### src/rtl/wb_gpio_irq.sv
// wb_gpio_irq: Wishbone classic slave GPIO controller.
//
// Per-pin output value and direction, synchronised inputs, an atomic
// toggle register, and edge/level interrupt detection that sets sticky
// write-1-to-clear status bits.
//
// Ports:
//   clock, reset           system clock (rising edge), async active-high reset
//   wb_adr_i[4:0]          byte address, bits [1:0] ignored
//   wb_dat_i / wb_dat_o    write / registered read data (32 bits)
//   wb_sel_i[3:0]          byte lane enables for writes
//   wb_we_i, wb_cyc_i, wb_stb_i, wb_ack_o   classic handshake
//   gpio_i                 asynchronous pad inputs
//   gpio_o, gpio_dir_o     pad output values and output enables
//   irq_o                  registered level-high interrupt request
//
// Register map (word offsets): 0x00 IN, 0x04 OUT, 0x08 DIR, 0x0C IRQ_EN,
// 0x10 IRQ_EDGE, 0x14 IRQ_POL, 0x18 STATUS (W1C), 0x1C OUT_TGL (write-only).
module wb_gpio_irq #(
    parameter int unsigned      WIDTH       = 8,
    parameter int unsigned      SYNC_STAGES = 2,
    parameter logic [WIDTH-1:0] RESET_OUT   = '0,
    parameter logic [WIDTH-1:0] RESET_DIR   = '0
) (
    input  logic             clock,
    input  logic             reset,
    input  logic [4:0]       wb_adr_i,
    input  logic [31:0]      wb_dat_i,
    output logic [31:0]      wb_dat_o,
    input  logic [3:0]       wb_sel_i,
    input  logic             wb_we_i,
    input  logic             wb_cyc_i,
    input  logic             wb_stb_i,
    output logic             wb_ack_o,
    input  logic [WIDTH-1:0] gpio_i,
    output logic [WIDTH-1:0] gpio_o,
    output logic [WIDTH-1:0] gpio_dir_o,
    output logic             irq_o
);

    localparam logic [2:0] A_IN     = 3'd0;
    localparam logic [2:0] A_OUT    = 3'd1;
    localparam logic [2:0] A_DIR    = 3'd2;
    localparam logic [2:0] A_EN     = 3'd3;
    localparam logic [2:0] A_EDGE   = 3'd4;
    localparam logic [2:0] A_POL    = 3'd5;
    localparam logic [2:0] A_STATUS = 3'd6;
    localparam logic [2:0] A_TGL    = 3'd7;

    logic [SYNC_STAGES-1:0][WIDTH-1:0] sync_q;
    logic [WIDTH-1:0] prev_q;
    logic [WIDTH-1:0] out_q, out_d;
    logic [WIDTH-1:0] dir_q, dir_d;
    logic [WIDTH-1:0] en_q, en_d;
    logic [WIDTH-1:0] edge_q, edge_d;
    logic [WIDTH-1:0] pol_q, pol_d;
    logic [WIDTH-1:0] status_q, status_d;
    logic             ack_q, ack_d;
    logic [31:0]      dat_q, dat_d;
    logic             irq_q, irq_d;

    logic [WIDTH-1:0] sync;
    logic [WIDTH-1:0] wmask;
    logic [WIDTH-1:0] wdata;
    logic [WIDTH-1:0] edge_ev;
    logic [WIDTH-1:0] level_ev;
    logic [WIDTH-1:0] set_ev;
    logic [31:0]      rdata;
    logic             req;

    logic unused_ok;
    assign unused_ok = ^{wb_adr_i[1:0], wb_dat_i, wb_sel_i};

    assign sync = sync_q[SYNC_STAGES-1];
    assign req  = wb_cyc_i & wb_stb_i & ~ack_q;

    for (genvar g = 0; g < WIDTH; g++) begin : g_lane
        assign wmask[g] = wb_sel_i[g/8];
    end

    // Only bits in enabled byte lanes count as written.
    assign wdata = wb_dat_i[WIDTH-1:0] & wmask;

    assign edge_ev  = (pol_q & sync & ~prev_q) | (~pol_q & ~sync & prev_q);
    assign level_ev = ~(sync ^ pol_q);
    assign set_ev   = (edge_q & edge_ev) | (~edge_q & level_ev);

    always_comb begin
        rdata = '0;
        case (wb_adr_i[4:2])
            A_IN:     rdata[WIDTH-1:0] = sync;
            A_OUT:    rdata[WIDTH-1:0] = out_q;
            A_DIR:    rdata[WIDTH-1:0] = dir_q;
            A_EN:     rdata[WIDTH-1:0] = en_q;
            A_EDGE:   rdata[WIDTH-1:0] = edge_q;
            A_POL:    rdata[WIDTH-1:0] = pol_q;
            A_STATUS: rdata[WIDTH-1:0] = status_q;
            default:  rdata = '0;
        endcase
    end

    always_comb begin
        out_d    = out_q;
        dir_d    = dir_q;
        en_d     = en_q;
        edge_d   = edge_q;
        pol_d    = pol_q;
        status_d = status_q;
        if (req && wb_we_i) begin
            case (wb_adr_i[4:2])
                A_OUT:    out_d    = (out_q & ~wmask) | wdata;
                A_DIR:    dir_d    = (dir_q & ~wmask) | wdata;
                A_EN:     en_d     = (en_q & ~wmask) | wdata;
                A_EDGE:   edge_d   = (edge_q & ~wmask) | wdata;
                A_POL:    pol_d    = (pol_q & ~wmask) | wdata;
                A_STATUS: status_d = status_q & ~wdata;
                A_TGL:    out_d    = out_q ^ wdata;
                default:  ;
            endcase
        end
        // A new event in the same cycle as a clear must survive.
        status_d = status_d | set_ev;
        ack_d    = req;
        dat_d    = (req && !wb_we_i) ? rdata : 32'd0;
        irq_d    = |(status_q & en_q);
    end

    always_ff @(posedge clock or posedge reset) begin
        if (reset) begin
            sync_q   <= '0;
            prev_q   <= '0;
            out_q    <= RESET_OUT;
            dir_q    <= RESET_DIR;
            en_q     <= '0;
            edge_q   <= '0;
            pol_q    <= '0;
            status_q <= '0;
            ack_q    <= 1'b0;
            dat_q    <= '0;
            irq_q    <= 1'b0;
        end else begin
            sync_q   <= {sync_q[SYNC_STAGES-2:0], gpio_i};
            prev_q   <= sync;
            out_q    <= out_d;
            dir_q    <= dir_d;
            en_q     <= en_d;
            edge_q   <= edge_d;
            pol_q    <= pol_d;
            status_q <= status_d;
            ack_q    <= ack_d;
            dat_q    <= dat_d;
            irq_q    <= irq_d;
        end
    end

    assign wb_ack_o   = ack_q;
    assign wb_dat_o   = dat_q;
    assign gpio_o     = out_q;
    assign gpio_dir_o = dir_q;
    assign irq_o      = irq_q;

endmodule

### config.mk
export PLATFORM = asap7
export DESIGN_NAME = wb_gpio_irq
export DESIGN_NICKNAME = d
export VERILOG_FILES = /design/src/rtl/wb_gpio_irq.sv
export SDC_FILE = /design/constraint.sdc
export NUM_CORES = 1
export LEC_CHECK = 0
export BUFFER_PORTS_ARGS = -buffer_cell BUFx2_ASAP7_75t_R
export CORE_UTILIZATION = 60
export CORNER = BC
export DETAILED_ROUTE_END_ITERATION = 7
export PLACE_DENSITY_LB_ADDON = 0.25
export RECOVER_POWER = 100
export SLEW_MARGIN = 20
export SYNTH_ARGS = -nofsm -noshare
export SYNTH_HDL_FRONTEND = slang
export SYNTH_SLANG_ARGS = --single-unit
### constraint.sdc
# times in ps, capacitances in fF
create_clock -name clock -period 520 [get_ports clock]
set_input_delay 0 -clock clock [delete_from_list [all_inputs] [get_ports clock]]
set_output_delay 0 -clock clock [all_outputs]
set_load 10 [all_outputs]
Word level (Yosys, flattened, before mapping). Index checks and enable logic that the tools add are counted. W data, S select, Z words.

Register bits after elaboration: 82. Input bits: 54. Output and inout port bits: 50. Word-level logic and storage cells: 69.

Equality and inequality tests: 7. Mux-type cells: 5. Bitwise logic cells: 34. Reductions and logical operators: 11.

Operators with widths (number): $and A8 B8 Y8 (14); $or A8 B8 Y8 (8); $not A8 Y8 (7); $pmux W8 S7 (1); $mux W8 (3); $pmux W8 S2 (1); $xor A8 B8 Y8 (2); $eq A3 B3 Y1 const B (4); $reduce_and A2 Y1 (5); $reduce_or A8 Y1 (1); $eq A3 B2 Y1 const B (2); $eq A3 B1 Y1 const B (1); $logic_not A3 Y1 (1); $and A1 B1 Y1 (2); $logic_and A1 B1 Y1 (2); $reduce_bool A2 Y1 (1); $logic_not A1 Y1 (1); $not A1 Y1 (1).

Logic depth before layout (Yosys ltp). Gate-level depths: netlist of the first run.

Depth after elaboration: 7. Mapped depth: 7. Gate-level depth less buffers: 4.

Worst setup path after synthesis of the first run. OpenSTA, ideal clock, no wires.

Kind: register to register. Start: register ack_q (netlist: wb_ack_o). End: register en_q[1]. Library setup time: 14.7 ps. Data arrival time: 161.5 ps. Data required time: 505.3 ps. Setup slack: 343.9 ps. Stages on the path, launching flop included: 7. Path buffers: 2. Clock period less this slack: 176.1 ps. Path through: DFFASRHQNx1 -> NAND3x1 -> OR5x1 -> BUFx3 -> BUFx6f -> NAND2x1 -> OA21x2.

Longest elaborated chain between the ends: 4.

RTL lines: start, declared (line 58) `logic ack_q, ack_d;`; start signal, assigned (line 150) `ack_q <= ack_d;`; $not A1 Y1 (line 75) `assign req = wb_cyc_i & wb_stb_i & ~ack_q;`; $and A1 B1 Y1 (line 75); $logic_and A1 B1 Y1 (line 109) `if (req && wb_we_i) begin`; $reduce_and A2 Y1 (no source line); end signal, assigned (line 146) `en_q <= en_d;`; end, declared (line 54) `logic [WIDTH-1:0] en_q, en_d;`.

No other way between the ends. A chain may end at the register's enable or synchronous reset.

Worst setup path after layout of the first run.
Start: register ack_q (netlist: wb_ack_o). End: register dir_q[5] (netlist: gpio_dir_o[5]).

Longest elaborated chain between the ends: 4.

RTL lines: $not A1 Y1 (line 75); $and A1 B1 Y1 (line 75); $logic_and A1 B1 Y1 (line 109); $reduce_and A2 Y1 (no source line); end signal, assigned (line 145) `dir_q <= dir_d;`; end, declared (line 53) `logic [WIDTH-1:0] dir_q, dir_d;`.

No other way between the ends.

==> impl.org, run 1 <==
** Drt
- Routed len/inst :: 1.89 µm
- For this block, the via count after detailed routing is 4743.
- Detail-routed via count per cell :: 6.63
- Iteration-0 DRC Markers :: 181
- After detailed routing, the number of remaining DRC violations is 0.
- Pre-Repair DR Iteration Count :: 4
- Antenna-violating nets left :: 0
- Wires add up to 1350 µm.

** Place
- At the end of routability-driven placement, the weighted congestion stood at 0.594.
- Number of cells after detailed placement :: 618
- Estimated wirelength of the detail-placed design :: 880 µm
- Number of buffers added on ports :: 50

** Clock network
- Buffers inserted during clock tree synthesis total 9.
- The number of setup buffers added after CTS is 0.
- Clock tree synthesis found a total of 82 sinks.
- The cell sitting at the root of the clock tree is a BUFx2.
- Clock tree from TritonCTS :: done
- Buffers from clock root to sink, at most :: 2
- The H-tree generated during clock tree synthesis spans 3 levels.
- Clock latency on the worst-skew pair :: 48 ps
- Clock-pin slew was measured on the worst setup and hold paths at 30 ps.

** Critical path
- Cell depth of the worst flop-to-flop path :: 5
- STA classifies the critical path startpoint as a flip-flop.
- WS Path Type :: reg2reg
- Critical path arrival :: 262 ps
- Crit path required time :: 556 ps
- Critical-path maximum fanout :: 16
- STA classifies the critical path endpoint as a flip-flop.
- In this run the critical register-to-register path is launched from wb_ack_o.
- Endpoint of the most critical setup path :: gpio_dir_o[5]
- Critical path startpoint :: wb_ack_o
- The worst register-to-register path ends at gpio_dir_o[5].
- For flop-to-flop paths, the worst setup slack is 294 ps.

** Finish
- Diodes inserted :: 0
- Layout filler cell count :: 547
- Relative to the synthesized area, the layout overhead comes to 20.6%.
- In the final layout, the share of cells above drive strength 1 is 0.357.
- Number of non-filler instances in the completed layout :: 715
- Count of nets after finishing :: 691

** Run status
- The flow ran to the end, and the final reports show no timing, DRC or antenna violations.

** Synthesis
- Avg Cell Area, Syn :: 0.144 µm²
- Most numerous cell in the Yosys netlist :: DFFASRHQNx1
- Top area cells in the synthesized netlist :: DFFASRHQNx1 (49%), NAND2x1 (6.9%), OA21x2 (6.6%)
- Top flip-flop cell by instance count after synthesis :: DFFASRHQNx1
- Post-synth ARST share :: 1.00
- Synthesis instantiated 37 different standard cells from the library.
- For this run, the register share of the synthesized area comes to 0.488.
- Portion of synthesized cell area occupied by the leading cell type :: 0.488
- After technology mapping, the gate count stands at 441.
- Post-synthesis instance area :: 63.7 µm²
- Yosys warning count :: 1
- The biggest area contributor in the post-synthesis netlist is DFFASRHQNx1.
- The commonest cells after synthesis are DFFASRHQNx1 (82), INVx1 (71), NAND2x1 (50), OA21x2 (41), BUFx2 (37).
- Synthesis inferred 82 register bits.

** Pwr
- Total Power :: 0.481 mW
- Fraction of power consumed by sequential logic :: 0.470
- The internal power of the cells totals 0.305 mW.
- Switching part of the total power :: 0.365
- Combinational Power Share :: 0.267
- Power spread over the standard cell area amounts to 6260 mW/mm².
- VDD sags by at most 2.39 mV.
- The share of total power dissipated in the clock network is 0.263.
- Reported net switching power :: 0.176 mW
- The analysis attributes to cell leakage a power of 38.6 nW.

** Timing
- For the final database, setup skew stands at 4.37 ps.
- Top achievable clock speed :: 4430 MHz
- Final critical path time including I/O delays and setup :: 226 ps
- Slew Limit Fails :: 0
- Worst slew pin tran :: 226 ps
- Total negative slack :: 0 ps
- Headroom to the max-slew limit came out at 0.294.
- Final Hold Viols :: 0
- Setup violations remaining at the end of the flow were counted as 0.
- Setup repair after global routing left no endpoint under its margin.
- In the finished design, the share of the clock period the worst path needs comes to 0.434.

** Floorplanning
- Cell row count :: 37
- In this run the count of I/O pins placed on the die edge is 104.
- The total area inside the core boundary comes to 102 µm².
- The floorplan step defined a die boundary enclosing 151 µm².
- The die is 12.3 µm wide.
- Effective utilization at floorplan :: 0.622
- From bottom edge to top edge, the die measures 12.3 µm.

** Min path
- Min-delay src :: wb_sel_i[0]
- Min-delay worst type :: in2reg

** Global route
- Pin count of the biggest net entering global routing :: 47
- The first global-routing pass estimated 2160 µm of wire.
- Remaining global-route overflow :: 0
- The via count of the first global-routing pass was 4398.
- GRT Resource Usage Total :: 0.113

** Job
- Max-cap violations in this run came to 0.
## kinds of logic after synthesis
group | share of synthesized area
and+or+nand+nor | 0.191
AOI/OAI and AO/OA | 0.194
other | 0.00137
xor gates and xnor gates | 0.00755
buffers and inverters | 0.119
DFF | 0.488
## layer usage
layer  vias up  GRT usage  routed length [µm]
M1        1731          -                   -
M7           -          0                   0
M6           0          0                   0
M4          37     0.0311                 194
M2        2641      0.262                 447
M5           0     0.0286                  31
M3         334      0.230                 680
## stage by stage
step | cell area (µm²) | util | hold WS, ps | worst slack [ps]
6_report | 76.8 | 0.750 | 3.04 | 294
3_3_place_gp | 69.8 | 0.681 | 1.04 | 284
2_1_floorplan | 68.3 | - | -9.97 | 344
5_1_grt | 76.8 | 0.750 | 0.382 | 290
4_1_cts | 77.0 | 0.751 | 0.679 | 296
3_5_place_dp | 69.8 | 0.681 | 1.12 | 282
## registers in the layout, summed over array words and instances, names as in the netlist
register	flops
gpio_dir_o	8
sync	8
en_q	8
wb_dat_o	8
pol_q	8
prev_q	8
wb_ack_o	1
irq_o	1
sync_q	8
status_q	8
edge_q	8
gpio_o	8
## power by group through the flow
stage	logic, mW	registers [mW]	clock network [mW]
floorplan	0.103	0.230	0
global placement	0.111	0.231	0
detailed placement	0.112	0.231	0
CTS	0.127	0.225	0.126
global route	0.133	0.227	0.134
finish	0.128	0.226	0.126
## worst min-delay path by stage
stage | to | slack, ps | cells after the start
6_report | gpio_o[2] | 3 | 4
4_1_cts | wb_dat_o[1] | 0.7 | 4
3_5_place_dp | sync_q[1] | 1 | 1
5_1_grt | gpio_o[2] | 0.4 | 4
2_1_floorplan | sync_q[0] | -10 | 0
3_3_place_gp | sync_q[7] | 1 | 1
## layout by cell type, fill, tap and decap left out, drive strengths merged
master / Yosys / final
BUF: 52 / 144
OAI21: 2 / 2
OR3: 12 / 12
DFFASRHQN: 82 / 82
NAND3: 1 / 1
AO22: 1 / 1
NOR2: 12 / 12
TIEHI: 1 / 82
OR2: 9 / 9
OA21: 41 / 41
OAI22: 5 / 5
AND3: 7 / 7
OA211: 16 / 16
AO32: 6 / 6
XOR2: 1 / 1
AO221: 1 / 1
OR5: 3 / 3
TIELO: 1 / 24
OR4: 13 / 13
AND4: 3 / 3
AO21: 10 / 10
AND5: 9 / 9
AOI21: 10 / 10
OA31: 2 / 2
NAND2: 50 / 50
AO31: 1 / 1
INV: 72 / 76
AOI221: 8 / 8
XNOR2: 2 / 2
AND2: 8 / 8
## cell type report
class,instances,area [µm²],area share
clock inverters,4,0.321,0.00418
clock buffers,11,0.962,0.0125
tie cells,106,4.64,0.0604
repair buffers,133,9.70,0.126
flip-flops and latches,82,31.1,0.405
inverters,72,3.18,0.0414
well taps,74,2.16,0.0281
multi-input cells,233,24.8,0.323
## critical path, stage by stage (launching register included)
cell,delay [ps]
DFFASRHQNx1,53
NAND3x1,21
OR5x1,79
NAND2x1,22
OA21x2,18
BUFx2,13
## what timing repair did
action,4_1_cts,5_1_grt
setup endpoints to repair,0,0
hold buffers,81,1
resized for setup,0,0
hold endpoints to repair,101,1
(Power assumes the default switching activity.)
==> run 2: changes to the inputs <==
--- a/config.mk
+++ b/config.mk
@@ -6,7 +6,7 @@
 export NUM_CORES = 1
 export LEC_CHECK = 0
 export BUFFER_PORTS_ARGS = -buffer_cell BUFx2_ASAP7_75t_R
-export CORE_UTILIZATION = 60
+export CORE_UTILIZATION = 56
 export CORNER = BC
 export DETAILED_ROUTE_END_ITERATION = 7
 export PLACE_DENSITY_LB_ADDON = 0.25
==> constraint.sdc (replaced) <==
# times in ps, capacitances in fF
create_clock -name clock -period 220 [get_ports clock]
set_input_delay 0 -clock clock [delete_from_list [all_inputs] [get_ports clock]]
set_output_delay 0 -clock clock [all_outputs]
set_load 10 [all_outputs]
==> run 2 against run 1 <==
Net effect:
- global-route usage fell by 0.87 points
- critical path depth up 1
- first-iteration DRC count decreased by 29%
- highest routed layer unchanged
==> impl.org, run 2 (same netlist as run 1, synthesis figures left out) <==
** Run status
- Result of the run :: finished, final reports clean (unchanged)

** Drt
- The average wire length per cell after detail routing came to 1.89 µm (about the same).
- The vias after detailed routing was 4747 (was 4743).
- Iteration-0 DRC Markers :: 129 (was 181)
- Top sig layer :: M5 (unchanged)
- Count of unresolved DRC violations after routing :: 0 (unchanged)
- M2 wire length :: 492 µm (was 447 µm)
- The detailed-routed wire length on M3 came to 652 µm (was 680 µm).
- Detail-routed via count per cell :: 6.57 (was 6.63)
- The detailed-router iteration count before antenna repair came to 3 (was 4).
- Antenna-violating nets left :: 0 (unchanged)
- The total routed wirelength came to 1370 µm (was 1350 µm).
- The amount of wire on M4 after detailed routing is 189 µm (was 194 µm).

** Timing
- Setup Viol. Count Final :: 0 (unchanged)
- Unrepaired setup endpoints after global routing :: no (unchanged)
- The transition time at the pin with the least slew margin is 253 ps (was 226 ps).
- The max-slew violation count was 0 (unchanged).
- Total negative slack :: 0 ps (unchanged)
- The part of the cycle the worst path needs was 0.931 (was 0.434).
- Final critical path time including I/O delays and setup :: 205 ps (was 226 ps)
- Worst max-slew margin expressed relative to the limit :: 0.209 (was 0.294)
- The worst clock skew on the final layout came to 2.83 ps (was 4.37 ps).
- The total count of hold-check failures in the final report came to 0 (unchanged).
- Top achievable clock speed :: 4880 MHz (was 4430 MHz)

** Clock network
- The TritonCTS clock tree was done (unchanged).
- The TritonCTS buffer count was 9 (unchanged).
- The clock latency of the later-clocked register in the worst-skew pair is 47 ps (was 48 ps).
- The clock sink count was 82 (unchanged).
- Buffers from clock root to sink, at most :: 2 (unchanged)
- The clock transition at the registers of the reported paths was 18 ps (was 30 ps).
- The level count of the clock H-tree came to 3 (unchanged).
- The cell chosen for the clock root is BUFx4 (was BUFx2).
- The number of buffers added for setup after CTS came to 0 (unchanged).

** Critical path
- The worst setup path category is reg2reg (unchanged).
- Critical-path maximum fanout :: 16 (unchanged)
- Critical path arrival :: 239 ps (was 262 ps)
- Critical path startpoint category :: flip-flop (unchanged)
- The required time of the critical path came to 255 ps (was 556 ps).
- The endpoint type of the worst setup path is a flip-flop (unchanged).

** Global route
- GRT Resource Usage Total :: 0.104 (was 0.113)
- The via count of the first global-routing pass was 4257 (was 4398).
- The first-pass GRT wire length is 2140 µm (was 2160 µm).
- The pin count of the biggest net entering global routing was 40 (was 47).
- Remaining global-route overflow :: 0 (unchanged)

** Floorplanning
- The horizontal extent of the die came to 12.7 µm (was 12.3 µm).
- Vertical die dimension :: 12.7 µm (was 12.3 µm)
- Cell row count :: 39 (was 37)
- The area inside the core boundary was 112 µm² (was 102 µm²).
- The initial standard-cell utilization of the core came to 0.569 (was 0.622).
- Die ar. :: 160 µm² (was 151 µm²)
- The number of primary I/O pins came to 104 (unchanged).

** Place
- The sum of net half-perimeters after detailed placement is 917 µm (was 880 µm).
- The final RePlAce weighted congestion is 0.613 (was 0.594).
- Cell Area, Placed :: 70.8 µm² (was 69.8 µm²)
- Number of buffers added on ports :: 50 (unchanged)

** Finish
- Most common cell after layout, fill and taps aside :: BUFx2 (unchanged)
- Fraction of layout instances using a drive strength above 1 :: 0.361 (was 0.357)
- The count of inserted antenna diode cells came to 0 (unchanged).
- Commonest cells after routing, fill and taps aside: BUFx2 (135), DFFASRHQNx1 (82), TIEHIx1 (82) (was BUFx2 (143), DFFASRHQNx1 (82), TIEHIx1 (82)).
- Final instance area :: 77.7 µm² (was 76.8 µm²)
- The final-stage net count is 694 (was 691).
- The layout overhead on the synthesized area came to 22.0% (was 20.6%).

** Pwr
- Leakage :: 39.3 nW (was 38.6 nW)
- Power density over the cells :: 15600 mW/mm² (was 6260 mW/mm²)
- The worst supply voltage drop on vdd came to 8.94 mV (was 2.39 mV).

** Job
- The max-capacitance violation count was 0 (unchanged).

** Min path
- Min-delay worst type :: in2reg (unchanged)
-- run 2: power by group --
group	leakage [nW]	switching, mW	internal (mW)	total [mW]
sequential	9.86	0.0392	0.496	0.535
combinational	28.1	0.179	0.122	0.301
clock	1.40	0.186	0.188	0.374
-- run 2: final timing paths --
path	startpoint	to	slack, ps	cells after the start
max reg2reg	wb_ack_o	edge_q[7]	15	6
max in group asynchronous	reset	en_q[3]	80	5
min in group asynchronous	reset	sync_q[4]	39	4
min	wb_dat_i[5]	gpio_dir_o[5]	2	4
min reg2reg	sync_q[6]	sync[6]	31	1
max	wb_ack_o	edge_q[7]	15	6
-- run 2: critical path, cell delays in order, from the launching register on --
cell	delay, ps
DFFASRHQNx1	51
NAND3x1	22
OR5x1	35
BUFx2	36
NAND2x1	16
OA21x2	17
BUFx2	13
-- run 2: per-stage QoR --
step	hold slack (ps)	total power, mW	instances	setup WS, ps	util
after CTS	0.411	1.21	723	26.9	0.697
after detailed placement	1.11	0.815	632	37.7	0.632
after global placement	1.03	0.811	632	40.5	0.632
final	2.15	1.21	723	15.3	0.694
after global routing	1.25	1.24	723	11.3	0.694
after floorplan	-9.97	0.788	545	43.9	-
-- run 2: repair_timing --
item                       4_1_cts  5_1_grt
setup endpoints to repair        0        0
hold buffers                    75        0
hold endpoints to repair       101        0
resized for setup                0        0
-- run 2: layout make-up --
| cell class | count | area [µm²] |
|---|---|---|
| tap | 78 | 2.27 |
| inverter | 72 | 3.18 |
| multi-input combinational | 233 | 24.8 |
| timing repair buffer | 136 | 9.97 |
| sequential | 82 | 31.1 |
| clock inverter | 1 | 0.0729 |
| tie | 106 | 4.64 |
| fill | 605 | 34.3 |
| clock buffer | 15 | 1.72 |
-- run 2: routing by layer --
layer  global-route usage  vias to the layer above
M1                      -                     1738
M2                  0.249                     2608
M3                  0.202                      363
M4                 0.0319                       38
M5                 0.0297                        0
M6                      0                        0
M7                      0                        -
